### src/rtl/branch_pkg.sv
// Shared constants and helpers for the branch resolve unit: condition codes,
// 2-bit counter states and condition-flag bit positions.
package branch_pkg;

  localparam logic [2:0] COND_LT = 3'b000;
  localparam logic [2:0] COND_GT = 3'b001;
  localparam logic [2:0] COND_LE = 3'b010;
  localparam logic [2:0] COND_GE = 3'b011;
  localparam logic [2:0] COND_EQ = 3'b100;
  localparam logic [2:0] COND_NE = 3'b101;

  localparam logic [1:0] CTR_SNT = 2'b00;
  localparam logic [1:0] CTR_WNT = 2'b01;
  localparam logic [1:0] CTR_WT  = 2'b10;
  localparam logic [1:0] CTR_ST  = 2'b11;

  localparam int FLAG_LT = 0;
  localparam int FLAG_GT = 1;
  localparam int FLAG_LE = 2;
  localparam int FLAG_GE = 3;
  localparam int FLAG_EQ = 4;
  localparam int FLAG_NE = 5;

  // Codes 110/111 are reserved and never match.
  function automatic logic condMatch(input logic [2:0] cond, input logic [5:0] flags);
    logic match;
    match = 1'b0;
    case (cond)
      COND_LT: match = flags[FLAG_LT];
      COND_GT: match = flags[FLAG_GT];
      COND_LE: match = flags[FLAG_LE];
      COND_GE: match = flags[FLAG_GE];
      COND_EQ: match = flags[FLAG_EQ];
      COND_NE: match = flags[FLAG_NE];
      default: match = 1'b0;
    endcase
    return match;
  endfunction

  function automatic logic [1:0] satUpdate(input logic [1:0] ctr, input logic taken);
    logic [1:0] nextCtr;
    nextCtr = ctr;
    if (taken && ctr != CTR_ST) nextCtr = ctr + 2'd1;
    else if (!taken && ctr != CTR_SNT) nextCtr = ctr - 2'd1;
    return nextCtr;
  endfunction

endpackage

### src/rtl/bht_table.sv
// Branch history table of 2-bit saturating counters: one combinational read
// port (returns the pre-update value on a same-cycle hit) and one update port.
module bht_table
  import branch_pkg::*;
#(
  parameter int ENTRIES = 16,
  parameter int IDX_W   = $clog2(ENTRIES)
) (
  input  logic             clk,
  input  logic             rst_n,
  input  logic [IDX_W-1:0] rdIdx,
  output logic [1:0]       rdCtr,
  input  logic             updEn,
  input  logic [IDX_W-1:0] updIdx,
  input  logic             updTaken
);

  logic [1:0] ctr [ENTRIES];

  assign rdCtr = ctr[rdIdx];

  always_ff @(posedge clk or negedge rst_n) begin
    if (!rst_n) begin
      for (int i = 0; i < ENTRIES; i++) ctr[i] <= CTR_WNT;
    end else if (updEn) begin
      ctr[updIdx] <= satUpdate(ctr[updIdx], updTaken);
    end
  end

endmodule

### src/rtl/branch_resolve_unit.sv
// Resolves jumps/conditional branches in execute, detects mispredicts, holds a
// flush window after each redirect and keeps branch/mispredict statistics.
module branch_resolve_unit
  import branch_pkg::*;
#(
  parameter int PC_W         = 16,
  parameter int BHT_ENTRIES  = 16,
  parameter int FLUSH_CYCLES = 2,
  parameter int STAT_W       = 16
) (
  input  logic              clk,
  input  logic              rst_n,
  input  logic              f_valid,
  input  logic [PC_W-1:0]   f_pc,
  output logic              f_pred_taken,
  input  logic              ex_valid,
  input  logic [PC_W-1:0]   ex_pc,
  input  logic              ex_jump,
  input  logic              ex_branch,
  input  logic [2:0]        ex_cond,
  input  logic [5:0]        ex_flags,
  input  logic              ex_pred_taken,
  output logic              select_jb,
  output logic              redirect,
  output logic              redirect_fallthru,
  output logic              flush,
  output logic [STAT_W-1:0] stat_branches,
  output logic [STAT_W-1:0] stat_mispred
);

  localparam int IDX_W  = $clog2(BHT_ENTRIES);
  localparam int HOLD_W = (FLUSH_CYCLES > 1) ? $clog2(FLUSH_CYCLES) : 1;

  logic [HOLD_W-1:0] holdCnt;
  logic [1:0]        fetchCtr;
  logic              live;
  logic              isCondBranch;
  logic              taken;
  logic              bhtUpdate;

  bht_table #(
    .ENTRIES (BHT_ENTRIES),
    .IDX_W   (IDX_W)
  ) uBht (
    .clk      (clk),
    .rst_n    (rst_n),
    .rdIdx    (f_pc[IDX_W:1]),
    .rdCtr    (fetchCtr),
    .updEn    (bhtUpdate),
    .updIdx   (ex_pc[IDX_W:1]),
    .updTaken (taken)
  );

  logic unusedPcBits;
  assign unusedPcBits = ^{f_pc[PC_W-1:IDX_W+1], f_pc[0], ex_pc[PC_W-1:IDX_W+1], ex_pc[0]};

  // A jump wins over a simultaneous branch flag, so it never trains the table.
  always_comb begin
    live              = ex_valid & (holdCnt == '0);
    isCondBranch      = ex_branch & ~ex_jump;
    taken             = ex_jump | (isCondBranch & condMatch(ex_cond, ex_flags));
    select_jb         = live & taken;
    redirect          = live & (ex_jump | ex_branch) & (select_jb != ex_pred_taken);
    redirect_fallthru = redirect & ~select_jb;
    flush             = redirect | (holdCnt != '0);
    bhtUpdate         = live & isCondBranch;
    f_pred_taken      = f_valid & fetchCtr[1];
  end

  always_ff @(posedge clk or negedge rst_n) begin
    if (!rst_n) begin
      holdCnt       <= '0;
      stat_branches <= '0;
      stat_mispred  <= '0;
    end else begin
      if (redirect) holdCnt <= HOLD_W'(FLUSH_CYCLES - 1);
      else if (holdCnt != '0) holdCnt <= holdCnt - HOLD_W'(1);
      if (bhtUpdate) stat_branches <= stat_branches + STAT_W'(1);
      if (redirect) stat_mispred <= stat_mispred + STAT_W'(1);
    end
  end

endmodule

### config.mk
export PLATFORM = asap7
export DESIGN_NAME = branch_resolve_unit
export DESIGN_NICKNAME = d
export VERILOG_FILES = /design/src/rtl/branch_pkg.sv /design/src/rtl/bht_table.sv /design/src/rtl/branch_resolve_unit.sv
export SDC_FILE = /design/constraint.sdc
export NUM_CORES = 1
export LEC_CHECK = 0
export ABC_AREA = 1
export BUFFER_PORTS_ARGS = -buffer_cell BUFx2_ASAP7_75t_R
export CORE_MARGIN = 1
export CORE_UTILIZATION = 30
export CORNER = TC
export DETAILED_ROUTE_END_ITERATION = 12
export RECOVER_POWER = 50
export SETUP_SLACK_MARGIN = 30.0
export SLEW_MARGIN = 10
export SYNTH_ARGS = -nofsm -noshare
export SYNTH_HDL_FRONTEND = slang
export SYNTH_SLANG_ARGS = --single-unit
export TNS_END_PERCENT = 1
### constraint.sdc
# times in ps, capacitances in fF
create_clock -name clk -period 489 [get_ports clk]
set_input_delay 24.45 -clock clk [delete_from_list [all_inputs] [get_ports clk]]
set_output_delay 24.45 -clock clk [all_outputs]
set_load 2 [all_outputs]
== After elaboration in Yosys (flattened, before gate mapping) ==
Index checks and enable logic that the tools add are counted.
Cells by class
  $add $sub $neg: 5
  order comparisons: 3
  equality and inequality tests: 7
  mux-type cells: 15
  bitwise logic cells: 17
  reduce and logical (&&, ||, !) cells: 6
Operators with widths (number)
  adder 16 x 1 -> 16 bit (second input constant): 2
  bitwise mux 32 bit: 1
  binary-select mux 2 bit (select 4 bit): 2
  2-to-1 mux 2 bit: 8
  greater-or-equal comparator 5 bit (second input constant): 2
  NOT 4 -> 5 bit: 2
  bitwise AND 1 bit: 9
  demux 2 bit (select 4 bit): 1
  equality test 3 x 2 -> 1 bit (second input constant): 2
  equality test 3 bit (second input constant): 2
  one-hot mux 1 bit (6 select lines): 1
  less-than comparator 5 x 1 -> 1 bit (second input constant): 1
  equality test 3 x 1 -> 1 bit (second input constant): 1
  logical AND 1 bit: 3
  logical NOT 3 bit: 1
  NOT 1 bit: 3
  OR 1 bit: 3
  adder 2 x 1 -> 2 bit (second input constant): 1
  2-to-1 mux 1 bit: 2
  inequality test 2 bit (second input constant): 1
  nonzero test 2 bit: 1
  subtractor 2 x 1 -> 2 bit (second input constant): 1
  logical NOT 1 bit: 1
  inequality test 1 bit: 1
  subtractor 1 bit (second input constant): 1
Word-level totals
  bits in registers: 65
  input port bits: 48
  output and inout port bits: 37
  logic and storage cells: 72

== Longest topological paths before layout ==
Gate-level depths: netlist (run 1).
  depth in word-level cells: 10
  gate-level depth with buffers: 12
  gate-level depth less buffers: 9

== Cells and area by module ==
From an unflattened synthesis (run 1), not the netlist that was laid out.
Second synthesis, totals
  cell total of the unflattened synthesis: 576
  area, all modules: 73.658 sq um
By module, submodules not included
  branch_resolve_unit: times used 1, cells each 284, area each 37.587 sq um, seq. area each 12.510 sq um
  bht_table: times used 1, cells each 292, area each 36.071 sq um, seq. area each 12.131 sq um

== Worst setup path after synthesis (run 1) ==
OpenSTA, ideal clock, no wires.
  kind: flip-flop to flip-flop
  from: register holdCnt
  to: register stat_branches[9]
  setup time: 19.0 ps
  arrival: 269.5 ps
  data required time: 470.0 ps
  path slack: 200.5 ps
  stages on the path, launching flop included: 7
  buffers on the path: 0
  period minus slack after synthesis: 288.5 ps
  cells stage by stage: DFFASRHQNx1 > AND2x2 > NAND3x1 > NOR3x1 > NAND3x1 > NOR2x1 > XOR2x2
Between the ends
  cells in the longest elaborated chain, start to end: 3
Ends and longest elaborated chain
  start, declared: line branch_resolve_unit.sv:34  | logic [HOLD_W-1:0] holdCnt;
  start signal, assigned: line branch_resolve_unit.sv:76  | if (redirect) holdCnt <= HOLD_W'(FLUSH_CYCLES - 1);
  start signal, assigned: line branch_resolve_unit.sv:77  | else if (holdCnt != '0) holdCnt <= holdCnt - HOLD_W'(1);
  NOT 1 bit: line branch_resolve_unit.sv:59  | live = ex_valid & (holdCnt == '0);
  bitwise AND 1 bit: line branch_resolve_unit.sv:59
  bitwise AND 1 bit: line branch_resolve_unit.sv:66  | bhtUpdate = live & isCondBranch;
  end signal, assigned: line branch_resolve_unit.sv:78  | if (bhtUpdate) stat_branches <= stat_branches + STAT_W'(1);
  end, declared: line branch_resolve_unit.sv:27  | output logic [STAT_W-1:0] stat_branches,
No other way between the ends.
A chain may end at the register's enable or synchronous reset.

== Final worst setup path (run 1) ==
  from: register holdCnt
  to: output port flush
Between the ends
  cells in the longest elaborated chain, start to end: 6
  elaborated cells on any way between the ends: 7
  classes of those cells: eq/ne (1); bitwise (6)
Ends and longest elaborated chain
  NOT 1 bit: line branch_resolve_unit.sv:59
  bitwise AND 1 bit: line branch_resolve_unit.sv:59
  bitwise AND 1 bit: line branch_resolve_unit.sv:62  | select_jb = live & taken;
  inequality test 1 bit: line branch_resolve_unit.sv:63  | redirect = live & (ex_jump | ex_branch) & (select_jb != ex_pred_taken);
  bitwise AND 1 bit: line branch_resolve_unit.sv:63
  OR 1 bit *: line branch_resolve_unit.sv:65  | flush = redirect | (holdCnt != '0);
  end, declared: line branch_resolve_unit.sv:26  | output logic flush,
Every way passes the cells marked *; elsewhere a longest branch is shown, timed or not.

==> results of run 1 <==
## sequential cells by signal (all words and copies together) (netlist names)
signal,count
uBht.ctr,32
stat_branches,16
stat_mispred,16
holdCnt,1
## logic make-up (layout without fill, tap and decap cells)
group                     count (synthesis)  count (layout)  share of synthesized area
other                                     1              65                  0.0006667
DFF                                      65              65                     0.3756
xor gates and xnor gates                 28              28                    0.06844
AOI/OAI and AO/OA                       102             102                     0.1736
and+or+nand+nor                         179             179                     0.2949
buffers and inverters                    97             165                    0.08689
## area by class of cell
class	instances	area (um2)
clock buffers	15	1.720
clock inverters	1	0.07290
fillers	1051	138.7
inverters	85	3.922
multi-input cells	309	35.23
flip-flops and latches	65	24.64
well taps	108	3.149
tie cells	65	2.843
repair buffers	64	4.680
## worst min-delay path by stage
stage | slack, ps | depth (start not counted) | start | to
after global routing | 10 | 2 | rst_n | uBht.ctr[29]
after global placement | 58 | 1 | stat_branches[11] | stat_branches[11]
final | 9 | 2 | rst_n | uBht.ctr[29]
after CTS | 12 | 2 | rst_n | uBht.ctr[29]
after detailed placement | 59 | 1 | stat_branches[11] | stat_branches[11]
after floorplan | -2 | 0 | rst_n | uBht.ctr[0]
## metal layers
layer | GRT usage | vias up | share of wire | wire length (um)
M1 | - | 1661 | - | -
M2 | 0.1236 | 2365 | 0.41 | 485
M3 | 0.1055 | 188 | 0.48 | 576
M4 | 0.02378 | 31 | 0.090 | 107
M5 | 0.01599 | 0 | 0.022 | 26
M6 | 0 | 0 | 0 | 0
M7 | 0 | - | 0 | 0
## placed cells by master, fill, tap and decap left out, drive strengths merged
master and instances:
OR3 4, NOR2 69, NAND3 26, XOR2 27, DFFASRHQN 65, AOI22 4, OA211 1, XNOR2 1
AOI21 49, OAI21 26, OR4 1, NAND2 40, AND3 5, AO21 21, OR2 4, AND2 21
NOR3 8, BUF 79, OA21 1, TIEHI 65, INV 86, AND5 1
## power groups by stage
| stage | registers (mW) | logic, mW | clock network, mW |
|---|---|---|---|
| 2_1_floorplan | 0.171 | 0.136 | 0 |
| 3_3_place_gp | 0.174 | 0.161 | 0 |
| 3_5_place_dp | 0.174 | 0.163 | 0 |
| 4_1_cts | 0.171 | 0.164 | 0.124 |
| 5_1_grt | 0.173 | 0.172 | 0.130 |
| 6_report | 0.171 | 0.162 | 0.121 |
## through the flow
| stage | area, um2 | hold WS (ps) |
|---|---|---|
| floorplan | 68.41 | -2.218 |
| global placement | 74.47 | 58.13 |
| detailed placement | 74.47 | 58.91 |
| CTS | 76.34 | 12.39 |
| global route | 76.25 | 10.15 |
| finish | 76.25 | 9.285 |
==> results.py, run 1 <==
metrics = {
    "drt": {
        "drc": 0,
        "routed_wl_mm": 1.195,
        "dr.pass1.iters": 3,
        "vias": 4245,
        "avgRoutedWirePerCell_um": 1.678,
        "via_per_inst": 5.962,
        "dr.first_iter.drc_count": 38,
        "detail-route-antenna-nets": 0,
    },
    "clock_tree": {
        "cts_setup_buffers": 0,
        "root_buffer": "BUFx4",
        "cts_htree_levels": 3,
        "cts_buffers": 9,
        "cts_tree": "built",
        "worstSkewPairLatency_ps": 63,
        "clkSinkCount": 65,
        "hold_buffers": 1,
        "cts_resized": 0,
        "clock_path_buffers": 2,
        "path_clk_slew_ps": 22,
    },
    "cells_and_area": {
        "n_antenna_cell": 0,
        "finalNonFillerCells": 712,
        "final_util": 0.3548,
        "final_nets": 647,
        "layout-drive-gt1-share": 0.2566,
        "area_delta_synth_final_pct": 16.22,
    },
    "sta": {
        "finalClockSkew_ps": 4.156,
        "hold_viol": 0,
        "tns_ps": 0,
        "period_minus_slack_ps": 413.2,
        "tightestPinTransition_ps": 213.6,
        "finalSetupViolCount": 0,
        "fmax_mhz": 2420,
        "drv_slew": 0,
        "fin_crit_sh": 0.8449,
        "relSlewSlack": 0.3325,
        "rsz0062_at_grt": "false",
        "final.setup.worst_slack_ps": 75.84,
    },
    "critical_path": {
        "crit_path_end": "flush",
        "r2r_setup_slack_ps": 143,
        "worst-path-stages": 8,
        "rr_endpoint": "stat_branches[9]",
        "regToRegStartpoint": "holdCnt",
        "crit_path_start_kind": "register",
        "critPathLaunch": "holdCnt",
        "r2r.worst_path.cells": 7,
        "end_kind": "output pin",
        "required_ps": 465,
        "crit_family": "simple AND/OR/NAND/NOR gates",
        "path_cells": "AND2x2 > NAND2x1 > NOR2x1 > OAI21x1 > NAND2x2 > INVx4 > NAND2x1 > BUFx2",
        "crit_type": "reg -> out",
        "path_common_cell": "NAND2x1",
        "path_max_fanout": 16,
        "worst-path-buf-inv": 2,
        "slowest_delay_ps": 71,
        "cpMaxStageDelayCell": "OAI21x1",
        "arrival_ps": 389,
    },
    "power_and_ir_drop": {
        "clkPwrFrac": 0.267,
        "power_density_nw_per_um2": 5946,
        "p_leak_nw": 52.14,
        "power_frac_seq": 0.376,
        "ir_drop_uv": 1445,
        "switchingPower_mw": 0.1737,
        "intPower_mw": 0.2796,
        "combinationalPowerShare": 0.357,
        "finalPower_mw": 0.4534,
        "switching_share": 0.3831,
    },
    "grt": {
        "grt-ovfl-total": 0,
        "grt_first_pass_wirelength_mm": 2.001,
        "grt.total_usage": 0.05478,
        "grt_max_degree": 40,
        "grt_pass1_vias": 4203,
    },
    "die": {
        "row_count": 54,
        "design.core.area_um2": 214.9,
        "ios": 85,
        "initial_core_util": 0.3053,
        "die_area_um2": 281.8,
        "die_w_um": 16.79,
        "die_h_um": 16.79,
    },
    "run_status": {
        "status": "complete, no violations",
    },
    "place": {
        "place_inst": 695,
        "dp_slack_ps": 140.2,
        "gp_congestion": 0.5471,
        "dp_hpwl_um": 902.1,
        "io_buffers": 60,
    },
    "synth": {
        "synth_most_common_cell": "INVx1",
        "seq_area_frac_synth": 0.3756,
        "ys_ff_latch": 65,
        "synthArstFlopShare": 1.000,
        "yosys-top-cells-area": "DFFASRHQNx1, NOR2x1, AOI21x1",
        "ys_warn_count": 1,
        "ys_dominant_reg_cell": "DFFASRHQNx1",
        "synth_area_um2": 65.61,
        "netlist_instances": 472,
        "syn_area_per_cell_um2": 0.1390,
        "yosys.area.top_type_share": 0.3756,
        "yosys.area.top_type": "DFFASRHQNx1",
        "yosys-top-cells-count": "INVx1, NOR2x1, DFFASRHQNx1, AOI21x1, NAND2x1",
        "synth_cell_types": 33,
    },
    "job": {
        "drv_cap": 0,
    },
    "min_path": {
        "hold_class": "in -> async",
    },
}
Note: power is estimated with default switching activity, not from simulation.
==> run 2: changes to the inputs <==
- clock period: 489 -> 340 ps (I/O delays scaled with it)
==> run 2 against run 1 <==
Net effect: cell area is 1.6% higher; utilization is 0.58 points higher; critical path depth stayed put; non-clock buffer count is 13 higher; power is 45% higher; largest cell class unchanged; largest power group unchanged.
==> results.py, run 2 (synthesis gave the netlist of run 1 again) <==
metrics = {
    "critical_path": {
        "arrival_ps": 347,
        "end_kind": "register",
        "crit_path_start_kind": "register",
        "required_ps": 384,
        "path_max_fanout": 5,
        "rr_endpoint": "stat_mispred[13]",
        "r2r_setup_slack_ps": 37,
        "r2r.worst_path.cells": 8,
        "regToRegStartpoint": "stat_mispred[0]",
        "crit_type": "reg -> reg",
    },
    "grt": {
        "grt_pass1_vias": 4311,
        "grt-ovfl-total": 0,
        "grt_max_degree": 35,
        "grt_first_pass_wirelength_mm": 2.055,
        "grt.total_usage": 0.05625,
    },
    "cells_and_area": {
        "n_antenna_cell": 0,
        "top_regs": "uBht.ctr: 32 flops, stat_branches: 16 flops, stat_mispred: 16 flops",
        "layout.cells.most_common": "INVx1",
        "largest_register_ffs": 32,
        "area_delta_synth_final_pct": 18.11,
        "finalNonFillerCells": 724,
        "final_nets": 660,
        "final_cell_mix": "INVx1, BUFx2, NOR2x1, DFFASRHQNx1, TIEHIx1",
        "top_register": "uBht.ctr",
        "fill_cells": 1050,
        "layout-drive-gt1-share": 0.2727,
    },
    "clock_tree": {
        "worstSkewPairLatency_ps": 63,
        "clkSinkCount": 65,
        "cts_htree_levels": 3,
        "root_buffer": "BUFx4",
        "cts_tree": "built",
        "path_clk_slew_ps": 22,
        "clock_path_buffers": 2,
        "cts_buffers": 9,
    },
    "drt": {
        "detail-route-antenna-nets": 0,
        "routed_wl_mm": 1.226,
        "wl_m3_um": 596,
        "dr.pass1.iters": 4,
        "dr.first_iter.drc_count": 38,
        "avgRoutedWirePerCell_um": 1.693,
        "via_per_inst": 5.896,
        "m2Wirelength_um": 499,
        "drc": 0,
        "wl_m4_um": 98,
        "highest_layer": "M5",
        "vias": 4269,
    },
    "run_status": {
        "status": "complete, no violations",
    },
    "place": {
        "gp_congestion": 0.5576,
        "place_inst": 700,
        "dp_hpwl_um": 923.9,
        "io_buffers": 60,
    },
    "min_path": {
        "hold_class": "in -> async",
    },
    "die": {
        "die_area_um2": 281.8,
        "design.core.area_um2": 214.9,
        "row_count": 54,
        "die_h_um": 16.79,
        "ios": 85,
        "die_w_um": 16.79,
        "initial_core_util": 0.3053,
    },
    "sta": {
        "fmax_mhz": 3302,
        "drv_slew": 0,
        "hold_viol": 0,
        "tns_ps": 0,
        "relSlewSlack": 0.4376,
        "fin_crit_sh": 0.8907,
        "finalClockSkew_ps": 4.310,
        "period_minus_slack_ps": 302.8,
        "tightestPinTransition_ps": 180.0,
        "rsz0062_at_grt": "true",
        "finalSetupViolCount": 0,
    },
    "power_and_ir_drop": {
        "power_density_nw_per_um2": 8485,
        "ir_drop_uv": 1985,
        "p_leak_nw": 54.26,
    },
    "job": {
        "drv_cap": 0,
    },
}
## run 2: timing repair
item | CTS | global route
endpoints found under the setup margin | 2 | 3
hold endpoints to repair | 17 | 1
pin swaps | 1 | 2
hold buffers | 4 | 1
gates resized for setup | 6 | 1
setup buffers | 2 | 2
## run 2: where the power goes
group | total, mW | switching [mW] | leakage [nW] | internal [mW]
clock | 0.174 | 0.0828 | 2.21 | 0.0911
sequential | 0.245 | 0.0258 | 10.3 | 0.219
combinational | 0.239 | 0.142 | 41.7 | 0.0962
## run 2: final cells by class
cell class              count  area, um2  share of cell area
multi-input cells         309      35.28              0.4553
flip-flops and latches     65      24.64              0.3180
inverters                  85      3.951             0.05099
well taps                 108      3.149             0.04064
repair buffers             77      5.876             0.07582
tie cells                  65      2.843             0.03669
clock inverters             1    0.07290           0.0009407
clock buffers              14      1.677             0.02164
## run 2: worst max-delay path, stage by stage, from the launching register on
cell         delay, ps
DFFASRHQNx1         70
NOR2x1              29
AND2x2              31
NAND2x1             31
NOR3x1              38
NAND2x1             27
NOR2x1              15
XOR2x2              30
OAI21x1             11
## run 2: layer usage
metal | up-vias | track usage
M1 | 1686 | -
M2 | 2374 | 0.1266
M3 | 178 | 0.1105
M4 | 31 | 0.02058
M5 | 0 | 0.01772
M6 | 0 | 0
M7 | - | 0
## run 2: how the worst max path moves through the flow
stage | to | start | slack, ps | cells past startpoint
after floorplan | stat_branches[9] | holdCnt | 52 | 6
after global placement | uBht.ctr[6] | ex_pc[2] | 38 | 10
after detailed placement | uBht.ctr[28] | ex_pc[2] | 35 | 11
after CTS | flush | holdCnt | 28 | 7
after global routing | flush | holdCnt | 25 | 7
final | stat_mispred[13] | stat_mispred[0] | 37 | 8
## run 2: stage by stage
step / instance area (um2) / hold WS (ps) / util / total power, mW / worst slack (ps)
after floorplan: 68.41 / -9.668 / - / 0.4416 / 51.55
final: 77.49 / 14.19 / 0.3605 / 0.6576 / 37.18
after global placement: 74.85 / 54.62 / 0.3483 / 0.4845 / 38.24
after CTS: 77.22 / 0.3269 / 0.3592 / 0.6636 / 28.21
after detailed placement: 74.85 / 55.60 / 0.3483 / 0.4883 / 34.62
after global routing: 77.49 / 13.43 / 0.3605 / 0.6866 / 24.74
